## config.mk

```make
export PLATFORM = asap7
export DESIGN_NAME = serial_adder_ctrl
export DESIGN_NICKNAME = d
export VERILOG_FILES = /design/src/rtl/serial_adder_pkg.sv /design/src/rtl/full_adder.sv /design/src/rtl/serial_adder_ctrl.sv
export SDC_FILE = /design/constraint.sdc
export NUM_CORES = 1
export LEC_CHECK = 0
export BUFFER_PORTS_ARGS = -buffer_cell BUFx2_ASAP7_75t_R
export CAP_MARGIN = 30
export CELL_PAD_IN_SITES_DETAIL_PLACEMENT = 1
export CELL_PAD_IN_SITES_GLOBAL_PLACEMENT = 1
export CORE_AREA = 1 1 9.1 11.2
export CORNER = TC
export DETAILED_ROUTE_END_ITERATION = 6
export DIE_AREA = 0 0 10.1 12.2
export GPL_ROUTABILITY_DRIVEN = 0
export GPL_TIMING_DRIVEN = 0
export PLACE_DENSITY = 0.69
export SYNTH_ARGS = -nofsm -noshare
export SYNTH_HDL_FRONTEND = slang
export SYNTH_SLANG_ARGS = --single-unit
```

## constraint.sdc

```tcl
# times in ps, capacitances in fF
create_clock -name clk -period 300 [get_ports clk]
set_input_delay 60 -clock clk [delete_from_list [all_inputs] [get_ports clk]]
set_output_delay 60 -clock clk [all_outputs]
set_load 5 [all_outputs]
```

## src/rtl/serial_adder_pkg.sv

```systemverilog
// Shared types for the bit-serial adder controller.
// SERIAL_ADDER_SUB_EN (see serial_adder_ctrl) needs nothing from this package.
package serial_adder_pkg;

  typedef enum logic [1:0] {
    IDLE = 2'd0,
    RUN  = 2'd1,
    DONE = 2'd2
  } state_t;

endpackage

```

## src/rtl/full_adder.sv

```systemverilog
// Single-bit full adder cell; the only arithmetic in the serial adder.
module full_adder (
  input  logic a,
  input  logic b,
  input  logic ci,
  output logic s,
  output logic co
);

  assign s  = a ^ b ^ ci;
  assign co = (a & b) | (ci & (a ^ b));

endmodule

```

## src/rtl/serial_adder_ctrl.sv

```systemverilog
// Bit-serial adder: one full_adder cell sequenced over WIDTH cycles, carry held in a flop.
// Define SERIAL_ADDER_SUB_EN to add the sub port (a-b via ~b and carry-in of 1).
//
// state | meaning
// IDLE  | waiting for start; operands captured on start=1
// RUN   | one bit per cycle, LSB first; last bit also writes s/co
// DONE  | done pulse for one cycle, start ignored, then back to IDLE
module serial_adder_ctrl
  import serial_adder_pkg::*;
#(
  parameter int WIDTH = 8
) (
  input  logic             clk,
  input  logic             reset,
  input  logic             start,
`ifdef SERIAL_ADDER_SUB_EN
  input  logic             sub,
`endif
  input  logic [WIDTH-1:0] a,
  input  logic [WIDTH-1:0] b,
  input  logic             ci,
  output logic             busy,
  output logic             done,
  output logic [WIDTH-1:0] s,
  output logic             co
);

  localparam int CW = $clog2(WIDTH + 1);
  localparam logic [CW-1:0] LAST = CW'(WIDTH - 1);

  state_t           state_q;
  logic [WIDTH-1:0] a_q;
  logic [WIDTH-1:0] b_q;
  logic [WIDTH-1:0] sum_q;
  logic [WIDTH-1:0] sum_d;
  logic [WIDTH-1:0] s_q;
  logic [CW-1:0]    cnt_q;
  logic             carry_q;
  logic             co_q;
  logic             busy_q;
  logic             done_q;
  logic             fa_s;
  logic             fa_co;
  logic [WIDTH-1:0] b_load;
  logic             ci_load;

`ifdef SERIAL_ADDER_SUB_EN
  assign b_load  = sub ? ~b : b;
  assign ci_load = sub ? 1'b1 : ci;
`else
  assign b_load  = b;
  assign ci_load = ci;
`endif

  full_adder u_fa (
    .a  (a_q[0]),
    .b  (b_q[0]),
    .ci (carry_q),
    .s  (fa_s),
    .co (fa_co)
  );

  // New sum bit enters at the MSB so the LSB lands in bit 0 after WIDTH shifts.
  assign sum_d = WIDTH'({fa_s, sum_q} >> 1);

  always_ff @(posedge clk) begin
    if (reset) begin
      state_q <= IDLE;
      a_q     <= '0;
      b_q     <= '0;
      sum_q   <= '0;
      s_q     <= '0;
      cnt_q   <= '0;
      carry_q <= 1'b0;
      co_q    <= 1'b0;
      busy_q  <= 1'b0;
      done_q  <= 1'b0;
    end else begin
      case (state_q)
        IDLE: begin
          done_q <= 1'b0;
          if (start) begin
            a_q     <= a;
            b_q     <= b_load;
            carry_q <= ci_load;
            sum_q   <= '0;
            cnt_q   <= '0;
            busy_q  <= 1'b1;
            state_q <= RUN;
          end
        end
        RUN: begin
          a_q     <= a_q >> 1;
          b_q     <= b_q >> 1;
          sum_q   <= sum_d;
          carry_q <= fa_co;
          cnt_q   <= cnt_q + 1'b1;
          if (cnt_q == LAST) begin
            s_q     <= sum_d;
            co_q    <= fa_co;
            done_q  <= 1'b1;
            state_q <= DONE;
          end
        end
        DONE: begin
          done_q  <= 1'b0;
          busy_q  <= 1'b0;
          state_q <= IDLE;
        end
        default: begin
          done_q  <= 1'b0;
          busy_q  <= 1'b0;
          state_q <= IDLE;
        end
      endcase
    end
  end

  assign busy = busy_q;
  assign done = done_q;
  assign s    = s_q;
  assign co   = co_q;

endmodule

```

==> results of run 1 <==
[layer usage]
| metal | vias up | share of wire | routed length, um | global-route usage |
|---|---|---|---|---|
| M7 | - | 0 | 0 | 0 |
| M6 | 0 | 0 | 0 | 0 |
| M5 | 0 | 0.024 | 12 | 0.0162 |
| M4 | 13 | 0.073 | 36 | 0.0242 |
| M3 | 55 | 0.49 | 238 | 0.107 |
| M2 | 984 | 0.41 | 203 | 0.108 |
| M1 | 750 | - | - | - |
[layout make-up]
class                   instances  area, um2
flip-flops and latches         41       12.0
multi-input cells             109       12.6
plain buffers                  15       1.36
fillers                       509       47.7
clock inverters                 2      0.394
well taps                      74       2.16
repair buffers                 30       2.19
inverters                      32       1.40
clock buffers                   6      0.569
[sequential cells by signal (all words and copies together) (netlist names)]
signal / cells
cnt_q: 4
carry_q: 1
sum_q: 7
co: 1
a_q: 8
done: 1
s: 8
b_q: 8
busy: 1
state_q: 2
[stage by stage]
step	power, uW	cells	area [um2]	worst slack, ps
final	311	309	32.6	36.9
after global routing	320	309	32.6	26.6
after global placement	225	301	31.7	40.4
after CTS	313	309	32.6	36.4
after detailed placement	225	301	31.7	39.4
after floorplan	215	197	27.3	56.6
[worst reg2reg max path, stage by stage, from the launching register on]
cell	delay, ps
DFFHQNx1_ASAP7_75t_R	78
OR3x1_ASAP7_75t_R	41
OR4x1_ASAP7_75t_R	42
BUFx6f_ASAP7_75t_R	27
BUFx12f_ASAP7_75t_R	27
NAND2x1_ASAP7_75t_R	10
OA211x2_ASAP7_75t_R	28
[cell usage after synthesis]
| library cell | count | share of area |
|---|---|---|
| AOI211x1_ASAP7_75t_R | 1 | 0.0064 |
| NAND2x1_ASAP7_75t_R | 25 | 0.080 |
| NOR2x2_ASAP7_75t_R | 1 | 0.0053 |
| AOI221x1_ASAP7_75t_R | 15 | 0.11 |
| BUFx2_ASAP7_75t_R | 13 | 0.035 |
| OA21x2_ASAP7_75t_R | 17 | 0.063 |
| OA211x2_ASAP7_75t_R | 12 | 0.051 |
| OR4x1_ASAP7_75t_R | 1 | 0.0037 |
| AND2x2_ASAP7_75t_R | 10 | 0.032 |
| AO22x1_ASAP7_75t_R | 2 | 0.0096 |
| DFFHQNx1_ASAP7_75t_R | 41 | 0.44 |
| OAI21x1_ASAP7_75t_R | 2 | 0.0085 |
| INVx1_ASAP7_75t_R | 32 | 0.051 |
| BUFx12f_ASAP7_75t_R | 1 | 0.0096 |
| AND4x1_ASAP7_75t_R | 2 | 0.0075 |
| FAx1_ASAP7_75t_R | 1 | 0.0075 |
| OR4x2_ASAP7_75t_R | 2 | 0.0085 |
| AND3x1_ASAP7_75t_R | 2 | 0.0064 |
| AO21x1_ASAP7_75t_R | 2 | 0.0064 |
| OR3x1_ASAP7_75t_R | 3 | 0.0096 |
| AO32x1_ASAP7_75t_R | 8 | 0.034 |
| BUFx6f_ASAP7_75t_R | 1 | 0.0053 |
| NOR2x1_ASAP7_75t_R | 3 | 0.0096 |
[worst max path at each step]
stage / startpoint / to / slack, ps / depth (start not counted)
floorplan: cnt_q[1] / co / 57 / 6
global placement: state_q[0] / sum_q[5] / 40 / 5
detailed placement: state_q[0] / sum_q[5] / 39 / 5
CTS: state_q[0] / sum_q[6] / 36 / 5
global route: state_q[0] / sum_q[5] / 27 / 5
finish: cnt_q[0] / co / 37 / 6
[kinds of logic (layout without fill, tap and decap cells)]
family,after synthesis,in the layout,synth area share
AOI/OAI and AO/OA,59,59,0.292
and+or+nand+nor,49,49,0.163
buffers and inverters,47,85,0.101
DFF,41,41,0.437
adders and majority gates,1,1,0.00747
[power breakdown]
group | internal [uW] | switching, uW | leakage (uW) | total, uW
sequential | 169 | 5.35 | 0.00913 | 174
combinational | 19.8 | 23.4 | 0.0166 | 43.3
clock | 35.0 | 58.3 | 0.000867 | 93.2
==> results.txt, run 1 <==
- Static leakage: 0.0266 uW
- Critical R2R Capture: co
* Final worst path period share: 0.877
- # diodes: 0
- Across every metal layer, demand over resource in global routing totals 0.0525.
- Count of buffering cells on the critical path with inverters included: 2
- In this run the worst path has a maximum fanout of 10.
- Power per unit of standard cell area: 9510 nW/um2
- The final-report hold violation count is 0.
* Synthesized flop and latch total: 41
- Worst slew margin relative to its limit: 0.815
- In this run, the number of DRC markers left after iteration 0 of detailed routing was 28.
- In the synthesized netlist, the number of instances is 197.
* Slew at the pin closest to its max-slew limit: 59.1 ps
- Avg Vias per Cell: 5.83
- Worst VDD drop: 2580 uV
- Min-Delay Endpoint: a_q[2]
- The cell area that synthesis handed to floorplanning was 27.3 um2.
- Number of buffers between clock root and the deepest sink: 2
- CTS root buffer: BUFx2_ASAP7_75t_R
- In this run the most critical hold path is launched from a[2].
- The run finished with clean final reports.
- Max-slew violations: 0
- STA classifies the critical path startpoint as a flop.
* Area Growth Syn to Fin: 19.4%
- Vias after detailed routing: 1802
- Count of hold buffers inserted by post-cts repair: 0
- In this run, distinct cell masters in the synthesized netlist total 23.
* Worst-path cell with the longest stage delay: DFFHQNx1_ASAP7_75t_R
* Largest delay share family, worst path: simple AND/OR/NAND/NOR gates
* Hold/Removal Path Class: primary input to flop
- Measured on the finished design, the core utilization comes to 0.406.
* First-pass iteration count of the detailed router: 4
- Total core area: 80.4 um2
- Estimated wirelength of the detail-placed design: 361 um
- The critical path goes through OR3x1 > OR4x1 > BUFx6f > BUFx12f > NAND2x1 > OA211x2.
* Routed Antenna Nets: 0
- The share of the Yosys chip area taken by registers is 0.437.
* Type of the worst setup path: flop to flop
* Clock Sinks: 41
- Largest net degree at the start of global routing: 15
- Source-to-sink clock delay at the later pin of the worst-skew pair: 56 ps
- Net count after synthesis: 218
* Count of buffers added by post-CTS timing repair for setup: 0
* Post-route setup TNS: 0 ps
- Worst Path Required: 345 ps
* CTS-repair resized insts: 0
- Dividing the detail-routed wire length by the instance count gives 1.59 um.
* Vias in the first global route: 1884
- The library cell used most frequently in the layout, excluding fill and tap cells, is BUFx2_ASAP7_75t_R.
* Die Footprint: 123 um2
* Clock-pin slew on the worst setup and hold paths: 43 ps
- Yosys warning count: 1
* Post-Syn Area per Cell: 0.139 um2
- Setup violations remaining at the end of the flow were counted as 0.
- Net count, final: 255
- Input/output buffers: 30
- Crit path DAT: 308 ps
* Max Clk Rate: 3.80 GHz
- Between clock sinks in the finished design, the worst skew comes to 6.08 ps.
- Wire length of the first global-routing pass: 839 um
- Slack of the worst reg-to-reg path: 37 ps
- Origin of the critical flop-to-flop path: cnt_q[0]
- Effective utilization at floorplan: 0.340
- The worst setup path is captured at a flop.
- For the worst flop-to-flop path, the logic depth is 6.
- Congestion Overflow GR: 0
* Aggregate routed wire length: 490 um
* Number of rows in the core area: 37
- Die H: 12.2 um
* Top library cells by usage in the layout, fill and taps aside: BUFx2_ASAP7_75t_R, DFFHQNx1_ASAP7_75t_R, INVx1_ASAP7_75t_R
* Delay of the slowest critical-path stage: 78 ps
- Min-Delay Path Depth: 3
- TritonCTS buffer count: 5
- Subtracting the final worst setup slack from the clock period gives 263 ps.
* TritonCTS clock tree: built
- After detailed routing, the number of remaining DRC violations is 0.
* Max-cap violations: 0
- 31 I/O pins were placed.
- Setup repair after global routing missed its margin: no
* WHS: 25.8 ps
- Chip width: 10.1 um
* H-tree lvl count: 2
* Fraction of layout instances using a drive strength above 1: 0.404
Power figures use the tool's default switching activity.
==> run 2, diff against run 1 <==
--- a/config.mk
+++ b/config.mk
@@ -7,15 +7,13 @@
 export LEC_CHECK = 0
 export BUFFER_PORTS_ARGS = -buffer_cell BUFx2_ASAP7_75t_R
 export CAP_MARGIN = 30
-export CELL_PAD_IN_SITES_DETAIL_PLACEMENT = 1
-export CELL_PAD_IN_SITES_GLOBAL_PLACEMENT = 1
 export CORE_AREA = 1 1 9.1 11.2
 export CORNER = TC
 export DETAILED_ROUTE_END_ITERATION = 6
 export DIE_AREA = 0 0 10.1 12.2
 export GPL_ROUTABILITY_DRIVEN = 0
 export GPL_TIMING_DRIVEN = 0
-export PLACE_DENSITY = 0.69
+export PLACE_DENSITY = 0.59
 export SYNTH_ARGS = -nofsm -noshare
 export SYNTH_HDL_FRONTEND = slang
 export SYNTH_SLANG_ARGS = --single-unit
==> run 2 against run 1 <==
Compared with the run above:
- sequential share of layout area decreased by 0.28 points
- via count decreased by 3.3%
- critical path depth decreased by 1
- first-iteration DRC count decreased by 11%
- global-route usage decreased by 0.38 points
- die area unchanged
- final cell count unchanged
- clock power increased by 43%
- largest cell class unchanged
==> results.txt, run 2 (synthesized netlist as in run 1, its figures left out) <==
* Final Hold Vio Count: 0
- # DRC: 0
- After routing, the total negative slack on setup checks comes to 0 ps.
- Traced cell by cell, the critical path runs through INVx1 > OAI21x1 > BUFx2 > AO32x1 > AND2x2.
- The min-delay analysis places its worst path in the category primary input to flop.
- Final instance count without filler cells: 309
* Min-Delay Endpoint: a_q[5]
- For this run, the slowest stage of the critical path takes 80 ps.
- M2 is the most crowded layer.
* Die H: 12.2 um
- For the worst flop-to-flop path, the logic depth is 5.
- After detailed routing, the average wire length per cell comes to 1.50 um.
* TritonCTS clock tree: built
- The worst path meets setup with 36.6 ps of slack.
* Start point of the worst hold path: a[5]
* Sequential group share of total power: 0.496
- Max-cap violations: 0
* M4 layer usage reported by global route: 0.0228
* Final worst path period share: 0.878
- Chip width: 10.1 um
* Slack of the worst reg-to-reg path: 37 ps
- Net count, final: 255
- Final worst clock skew: 4.88 ps
* Fill cell instance count of the final layout: 417
- Dividing the detail-routed via count by the number of cells gives 5.64.
- The clock reaches the later pin of the worst-skew pair after 55 ps.
- Die Footprint: 123 um2
* M3 track demand over resource: 0.0889
* Min-Delay Path Depth: 3
- Clock network fraction of design power: 0.380
- Static leakage: 0.0274 uW
- Switching share of power: 0.240
- Pre-CTS WS: 42.2 ps
- CTS-repair resized insts: 0
- Max-slew violations: 0
- Count of buffers added by post-CTS timing repair for setup: 0
- Setup violation total in the final timing report: 0
* Initial detailed-routing violation count: 25
- After global routing the overflow that remains totals 0.
* Minimum clock period after layout: 263 ps
- For the worst setup path, the data arrival time is 308 ps.
- Relative to the synthesized area, the layout overhead comes to 20.3%.
* Most common library cell in the layout ignoring fill and taps: BUFx2_ASAP7_75t_R
- Power per unit of standard cell area: 10700 nW/um2
- Placed cells: 301
- Worst VDD drop: 3430 uV
- After clock tree synthesis, the clock-pin slew on the worst setup and hold paths is 41 ps.
- Number of buffers between clock root and the deepest sink: 2
- The final route contains 1742 vias.
- CP startpoint kind: flop
- The top cell types in the final layout, fill and taps aside, are BUFx2_ASAP7_75t_R, DFFHQNx1_ASAP7_75t_R, INVx1_ASAP7_75t_R.
- The worst register-to-register path ends at sum_q[5].
* Clock Sinks: 41
* Worst Path Required: 344 ps
- The initial utilization of the core area, before any placement, comes to 0.340.
* Design internal power: 266 uW
- For this block, the routed nets add up to 464 um of wire.
- Clock tree synthesis selected as its root buffer the cell BUFx2_ASAP7_75t_R.
* Input/output buffers: 30
- After legalization and detailed placement, the total HPWL measured 339 um.
* Aggregate global-route resource usage: 0.0487
* # diodes: 0
* Setup repair after global routing missed its margin: no
- Crit Path Max Fanout: 10
* Total core area: 80.4 um2
- Max Clk Rate: 3.80 GHz
* Worst-path cell with the longest stage delay: DFFHQNx1_ASAP7_75t_R
- In this run the number of H-tree levels came out at 2.
- Worst slew margin relative to its limit: 0.818
- Number of rows in the core area: 37
- Count of boundary I/O pins: 31
* Vias in the first global route: 1701
- Type of the worst setup path: flop to flop
* Total net switching power: 84.2 uW
- Count of hold buffers inserted by post-cts repair: 0
* Largest net degree at the start of global routing: 14
- Slew at the pin closest to its max-slew limit: 58.3 ps
- Share of power burned in combinational logic: 0.123
- The first detailed-routing pass ran for 2 iterations.
- Fraction of layout instances using a drive strength above 1: 0.404
- Routed Antenna Nets: 0
* Wire length of the first global-routing pass: 767 um
- Endpoint type of the worst setup path: flop
* Status: complete, no violations
- In this run the critical register-to-register path is launched from state_q[0].
- GRT M2 Usage: 0.112
- WHS: 26.9 ps
- Counting the buffers created by CTS gives 5.
-- run 2: critical path, delay by kind of cell (launching register included) --
family / cells / cell delay, ps
AOI/OAI and AO/OA: 2 / 73
and+or+nand+nor: 1 / 20
DFF: 1 / 80
buffers and inverters: 2 / 79
-- run 2: power by group through the flow --
stage	Combinational, uW	Sequential, uW	Clock [uW]
after CTS	43.7	174	136
final	43.2	174	133
after floorplan	34.2	181	0
after detailed placement	43.5	181	0
after global routing	45.7	174	141
after global placement	43.6	181	0
-- run 2: area by class of cell --
| class | instances | area, um2 | area share |
|---|---|---|---|
| buffer | 15 | 1.36 | 0.0412 |
| clock buffer | 8 | 1.21 | 0.0368 |
| inverter | 32 | 1.40 | 0.0426 |
| multi-input combinational | 109 | 12.6 | 0.384 |
| sequential | 41 | 12.0 | 0.363 |
| tap | 74 | 2.16 | 0.0656 |
| timing repair buffer | 30 | 2.19 | 0.0665 |
-- run 2: how the worst max path moves through the flow --
| stage | start | endpoint | cells past startpoint |
|---|---|---|---|
| 2_1_floorplan | cnt_q[1] | co | 6 |
| 3_3_place_gp | state_q[0] | sum_q[6] | 5 |
| 3_5_place_dp | state_q[0] | sum_q[5] | 5 |
| 4_1_cts | state_q[0] | sum_q[5] | 5 |
| 5_1_grt | state_q[0] | sum_q[5] | 5 |
| 6_report | state_q[0] | sum_q[5] | 5 |
-- run 2: layer usage --
| layer | vias up | share of wire | routed length, um |
|---|---|---|---|
| M2 | 914 | 0.44 | 203 |
| M7 | - | 0 | 0 |
| M3 | 61 | 0.46 | 213 |
| M5 | 0 | 0.030 | 14 |
| M4 | 17 | 0.069 | 32 |
| M1 | 750 | - | - |
| M6 | 0 | 0 | 0 |
-- run 2: stage by stage --
stage,total power [uW],instance area (um2),util
after CTS,354,32.9,0.409
after detailed placement,225,31.7,0.394
after floorplan,215,27.3,-
after global placement,225,31.7,0.394
final,351,32.9,0.409
after global routing,361,32.9,0.409
==> run 3, diff against run 2 <==
==> config.mk (replaced) <==
export PLATFORM = asap7
export DESIGN_NAME = serial_adder_ctrl
export DESIGN_NICKNAME = d
export VERILOG_FILES = /design/src/rtl/serial_adder_pkg.sv /design/src/rtl/full_adder.sv /design/src/rtl/serial_adder_ctrl.sv
export SDC_FILE = /design/constraint.sdc
export NUM_CORES = 1
export LEC_CHECK = 0
export CAP_MARGIN = 30
export CORE_AREA = 1 1 9 11.2
export CORNER = TC
export DETAILED_ROUTE_END_ITERATION = 6
export DIE_AREA = 0 0 10 12.2
export DONT_BUFFER_PORTS = 1
export GPL_ROUTABILITY_DRIVEN = 0
export GPL_TIMING_DRIVEN = 0
export PLACE_DENSITY = 0.56
export SYNTH_ARGS = -nofsm -noshare
export SYNTH_HDL_FRONTEND = slang
export SYNTH_HIERARCHICAL = 1
export SYNTH_MINIMUM_KEEP_SIZE = 0
export SYNTH_SLANG_ARGS = --single-unit
==> run 3 against run 2 <==
Compared with the run above:
- flip-flop and latch count stayed put
- synthesized area down 0.42%
- sequential power about the same
- largest power group unchanged
- highest routed layer unchanged
==> results.txt, run 3 <==
- Status: complete, no violations
- After clock tree synthesis, the clock-pin slew on the worst setup and hold paths is 39 ps.
- The first detailed-routing pass took 2 iterations.
- By startpoint and endpoint, the worst setup path is classified as flop to flop.
- The min-delay analysis places its worst path in the category primary input to flop.
* Setup repair after global routing missed its margin: no
- Design internal power: 231 uW
- Measured along the y axis, the die boundary spans 12.2 um.
- The initialized floorplan defines 37 standard-cell rows.
* Post-route setup TNS: 0 ps
- Synthesis instantiated 28 different standard cells from the library.
- Detailed routing inserted a total of 1621 vias.
* Effective utilization at floorplan: 0.343
* Worst VDD drop: 2610 uV
- The worst setup path is launched from a flop.
* Post-Syn Area per Cell: 0.143 um2
- Once layout is done, the placed cells without fillers occupy 30.2 um2.
- Wire length of the first global-routing pass: 785 um
- Yosys warning count: 33
- For this design the static power due to leakage is 0.0230 uW.
- The die is 10 um wide.
* Net count after synthesis: 212
* Share of the core filled with cells: 0.381
* Routed len/inst: 1.76 um
- TritonCTS clock tree: built
* Routed Antenna Nets: 0
- Final Hold Vio Count: 0
- For this run, the register share of the synthesized area comes to 0.439.
- Congestion Overflow GR: 0
* Main flop type after synthesis: DFFHQNx1_ASAP7_75t_R
* Fraction of layout instances using a drive strength above 1: 0.317
- The highest metal layer carrying signal wires in the routed design is M5.
- Power per unit of standard cell area: 10400 nW/um2
- Top library cells by usage in the layout, fill and taps aside: DFFHQNx1_ASAP7_75t_R, OA21x2_ASAP7_75t_R, INVx1_ASAP7_75t_R
- Dividing the final minimum period by the clock period gives 0.821.
* Aggregate routed wire length: 481 um
* Crit Path Max Fanout: 10
* Area fraction of the dominant cell type after synthesis: 0.439
- Switching share of power: 0.262
- The tree is rooted in a BUFx2_ASAP7_75t_R.
- Endpoint type of the worst setup path: flop
- CTS-repair resized insts: 0
- Across every metal layer, demand over resource in global routing totals 0.0512.
* Synthesized cell area: 27.2 um2
- At the pin with the least slew margin, the transition time is 65.4 ps.
- Count leader, synth: DFFHQNx1_ASAP7_75t_R
* Instance area at placement: 29.4 um2
- Source-to-sink clock delay at the later pin of the worst-skew pair: 55 ps
- Most common library cell in the layout ignoring fill and taps: DFFHQNx1_ASAP7_75t_R
- In the routed design, unresolved DRC markers number 0.
- During placement, the flow inserted port buffers numbering 0.
- The repair_antennas step left the layout with diodes totalling 0.
- Data on the critical path is required at its endpoint by 342 ps.
- Between clock sinks in the finished design, the worst skew comes to 6.10 ps.
* Cells after Synth: 191
* Die Footprint: 122 um2
- By area the synthesized netlist is led by DFFHQNx1_ASAP7_75t_R, AOI221x1_ASAP7_75t_R, OA21x2_ASAP7_75t_R, NAND2x1_ASAP7_75t_R, INVx1_ASAP7_75t_R.
- Minimum clock period after layout: 246 ps
- WHS: 10.3 ps
* Routed M3 length: 224 um
* H-tree lvl count: 2
* Max-cap violations: 0
* Area Growth Syn to Fin: 10.9%
* Sum of M4 wire segment lengths after detailed routing: 37 um
- TritonCTS buffer count: 5
- The critical path goes through INVx2 > NAND2x2 > BUFx3 > OR4x1 > NAND2x1.
- Crit path DAT: 288 ps
* Avg Vias per Cell: 5.94
* Synthesized flop and latch total: 41
- Total core area: 79.3 um2
- Counting flops with an async set or reset pin after synthesis yields a share of 0.
- The biggest area contributor in the post-synthesis netlist is DFFHQNx1_ASAP7_75t_R.
- Entering global routing, the biggest net connects 13 pins.
- Count of boundary I/O pins: 31
- Max-slew violations: 0
* Worst slew margin relative to its limit: 0.796
* Sequential group share of total power: 0.558
- Delay of the slowest critical-path stage: 80 ps
- In this run the post-CTS setup repair buffer count came out at 0.
- Among all stages on the critical path, the largest delay is contributed by DFFHQNx1_ASAP7_75t_R.
- The clock passes through at most 2 buffers.
- Clock Sinks: 41
- The number of global-route vias before repair is 1654.
- Max Clk Rate: 4.06 GHz
* Estimated wirelength of the detail-placed design: 348 um
- In this run the power spent charging and discharging nets is 82.0 uW.
* Setup violation total in the final timing report: 0
- Initial detailed-routing violation count: 22
- Commonest cells post-synth: DFFHQNx1_ASAP7_75t_R, OA21x2_ASAP7_75t_R, INVx1_ASAP7_75t_R, NAND2x1_ASAP7_75t_R, AOI221x1_ASAP7_75t_R
- Of the total power, combinational logic draws 0.135.
- For this design, the CTS-stage hold fixing added 0 buffers.
* Net count, final: 219
- DRT M2 WL: 194 um
- Clock network fraction of design power: 0.306
run 3: cell types whose count changed after synthesis, sizes merged, moves of 3 or more:
cell,change
AO21,+8
AO32,-7
AOI21,+7
INV,-7
NAND2,-7
NOR2,-3
OA21,+6
OA211,-8
OAI22,+6
run 3: layout make-up:
cell class                 instances  area [um2]
fill                             394        49.1
clock buffer                       8       0.802
sequential                        41        12.0
multi-input combinational        111        12.9
inverter                          25        1.17
tap                               74        2.16
buffer                            14        1.21
run 3: logic make-up (layout without fill, tap and decap cells):
group                      after synthesis  after routing  synth area share
DFF                                     41             41             0.439
adders and majority gates                1              1           0.00750
buffers and inverters                   39             47            0.0873
AOI/OAI and AO/OA                       69             69             0.327
and+or+nand+nor                         41             41             0.139
run 3: layer usage:
layer  GRT usage  vias to the layer above
M1             -                      673
M2         0.106                      873
M6             0                        0
M7             0                        -
M4        0.0238                       19
M3        0.0990                       56
M5        0.0226                        0
run 3: path summary, 6_finish.rpt:
check	cells past startpoint	slack [ps]	startpoint	to
hold / removal	2	10	a[4]	a_q[4]
setup reg to reg	5	54	state_q[0]	cnt_q[2]
hold reg to reg	1	51	s[5]	s[5]
setup / recovery	5	54	state_q[0]	cnt_q[2]
run 3: through the flow:
step	total power (uW)	setup WS (ps)	instances
global placement	224	55.5	265
CTS	315	52.5	273
detailed placement	224	57.3	265
global route	322	40.4	273
finish	313	53.6	273
floorplan	220	78.8	191
run 3: critical path: cells and delay by family (launching register included):
family / cells / cell delay (ps)
simple gates: 3 / 80
flops: 1 / 80
buf+inv: 2 / 72
run 3: power groups by stage:
stage	clock, uW	sequential (uW)	combinational [uW]
3_3_place_gp	0	182	42.7
5_1_grt	102	175	45.0
3_5_place_dp	0	182	42.7
2_1_floorplan	0	181	38.6
6_report	95.8	175	42.3
4_1_cts	97.5	175	42.9
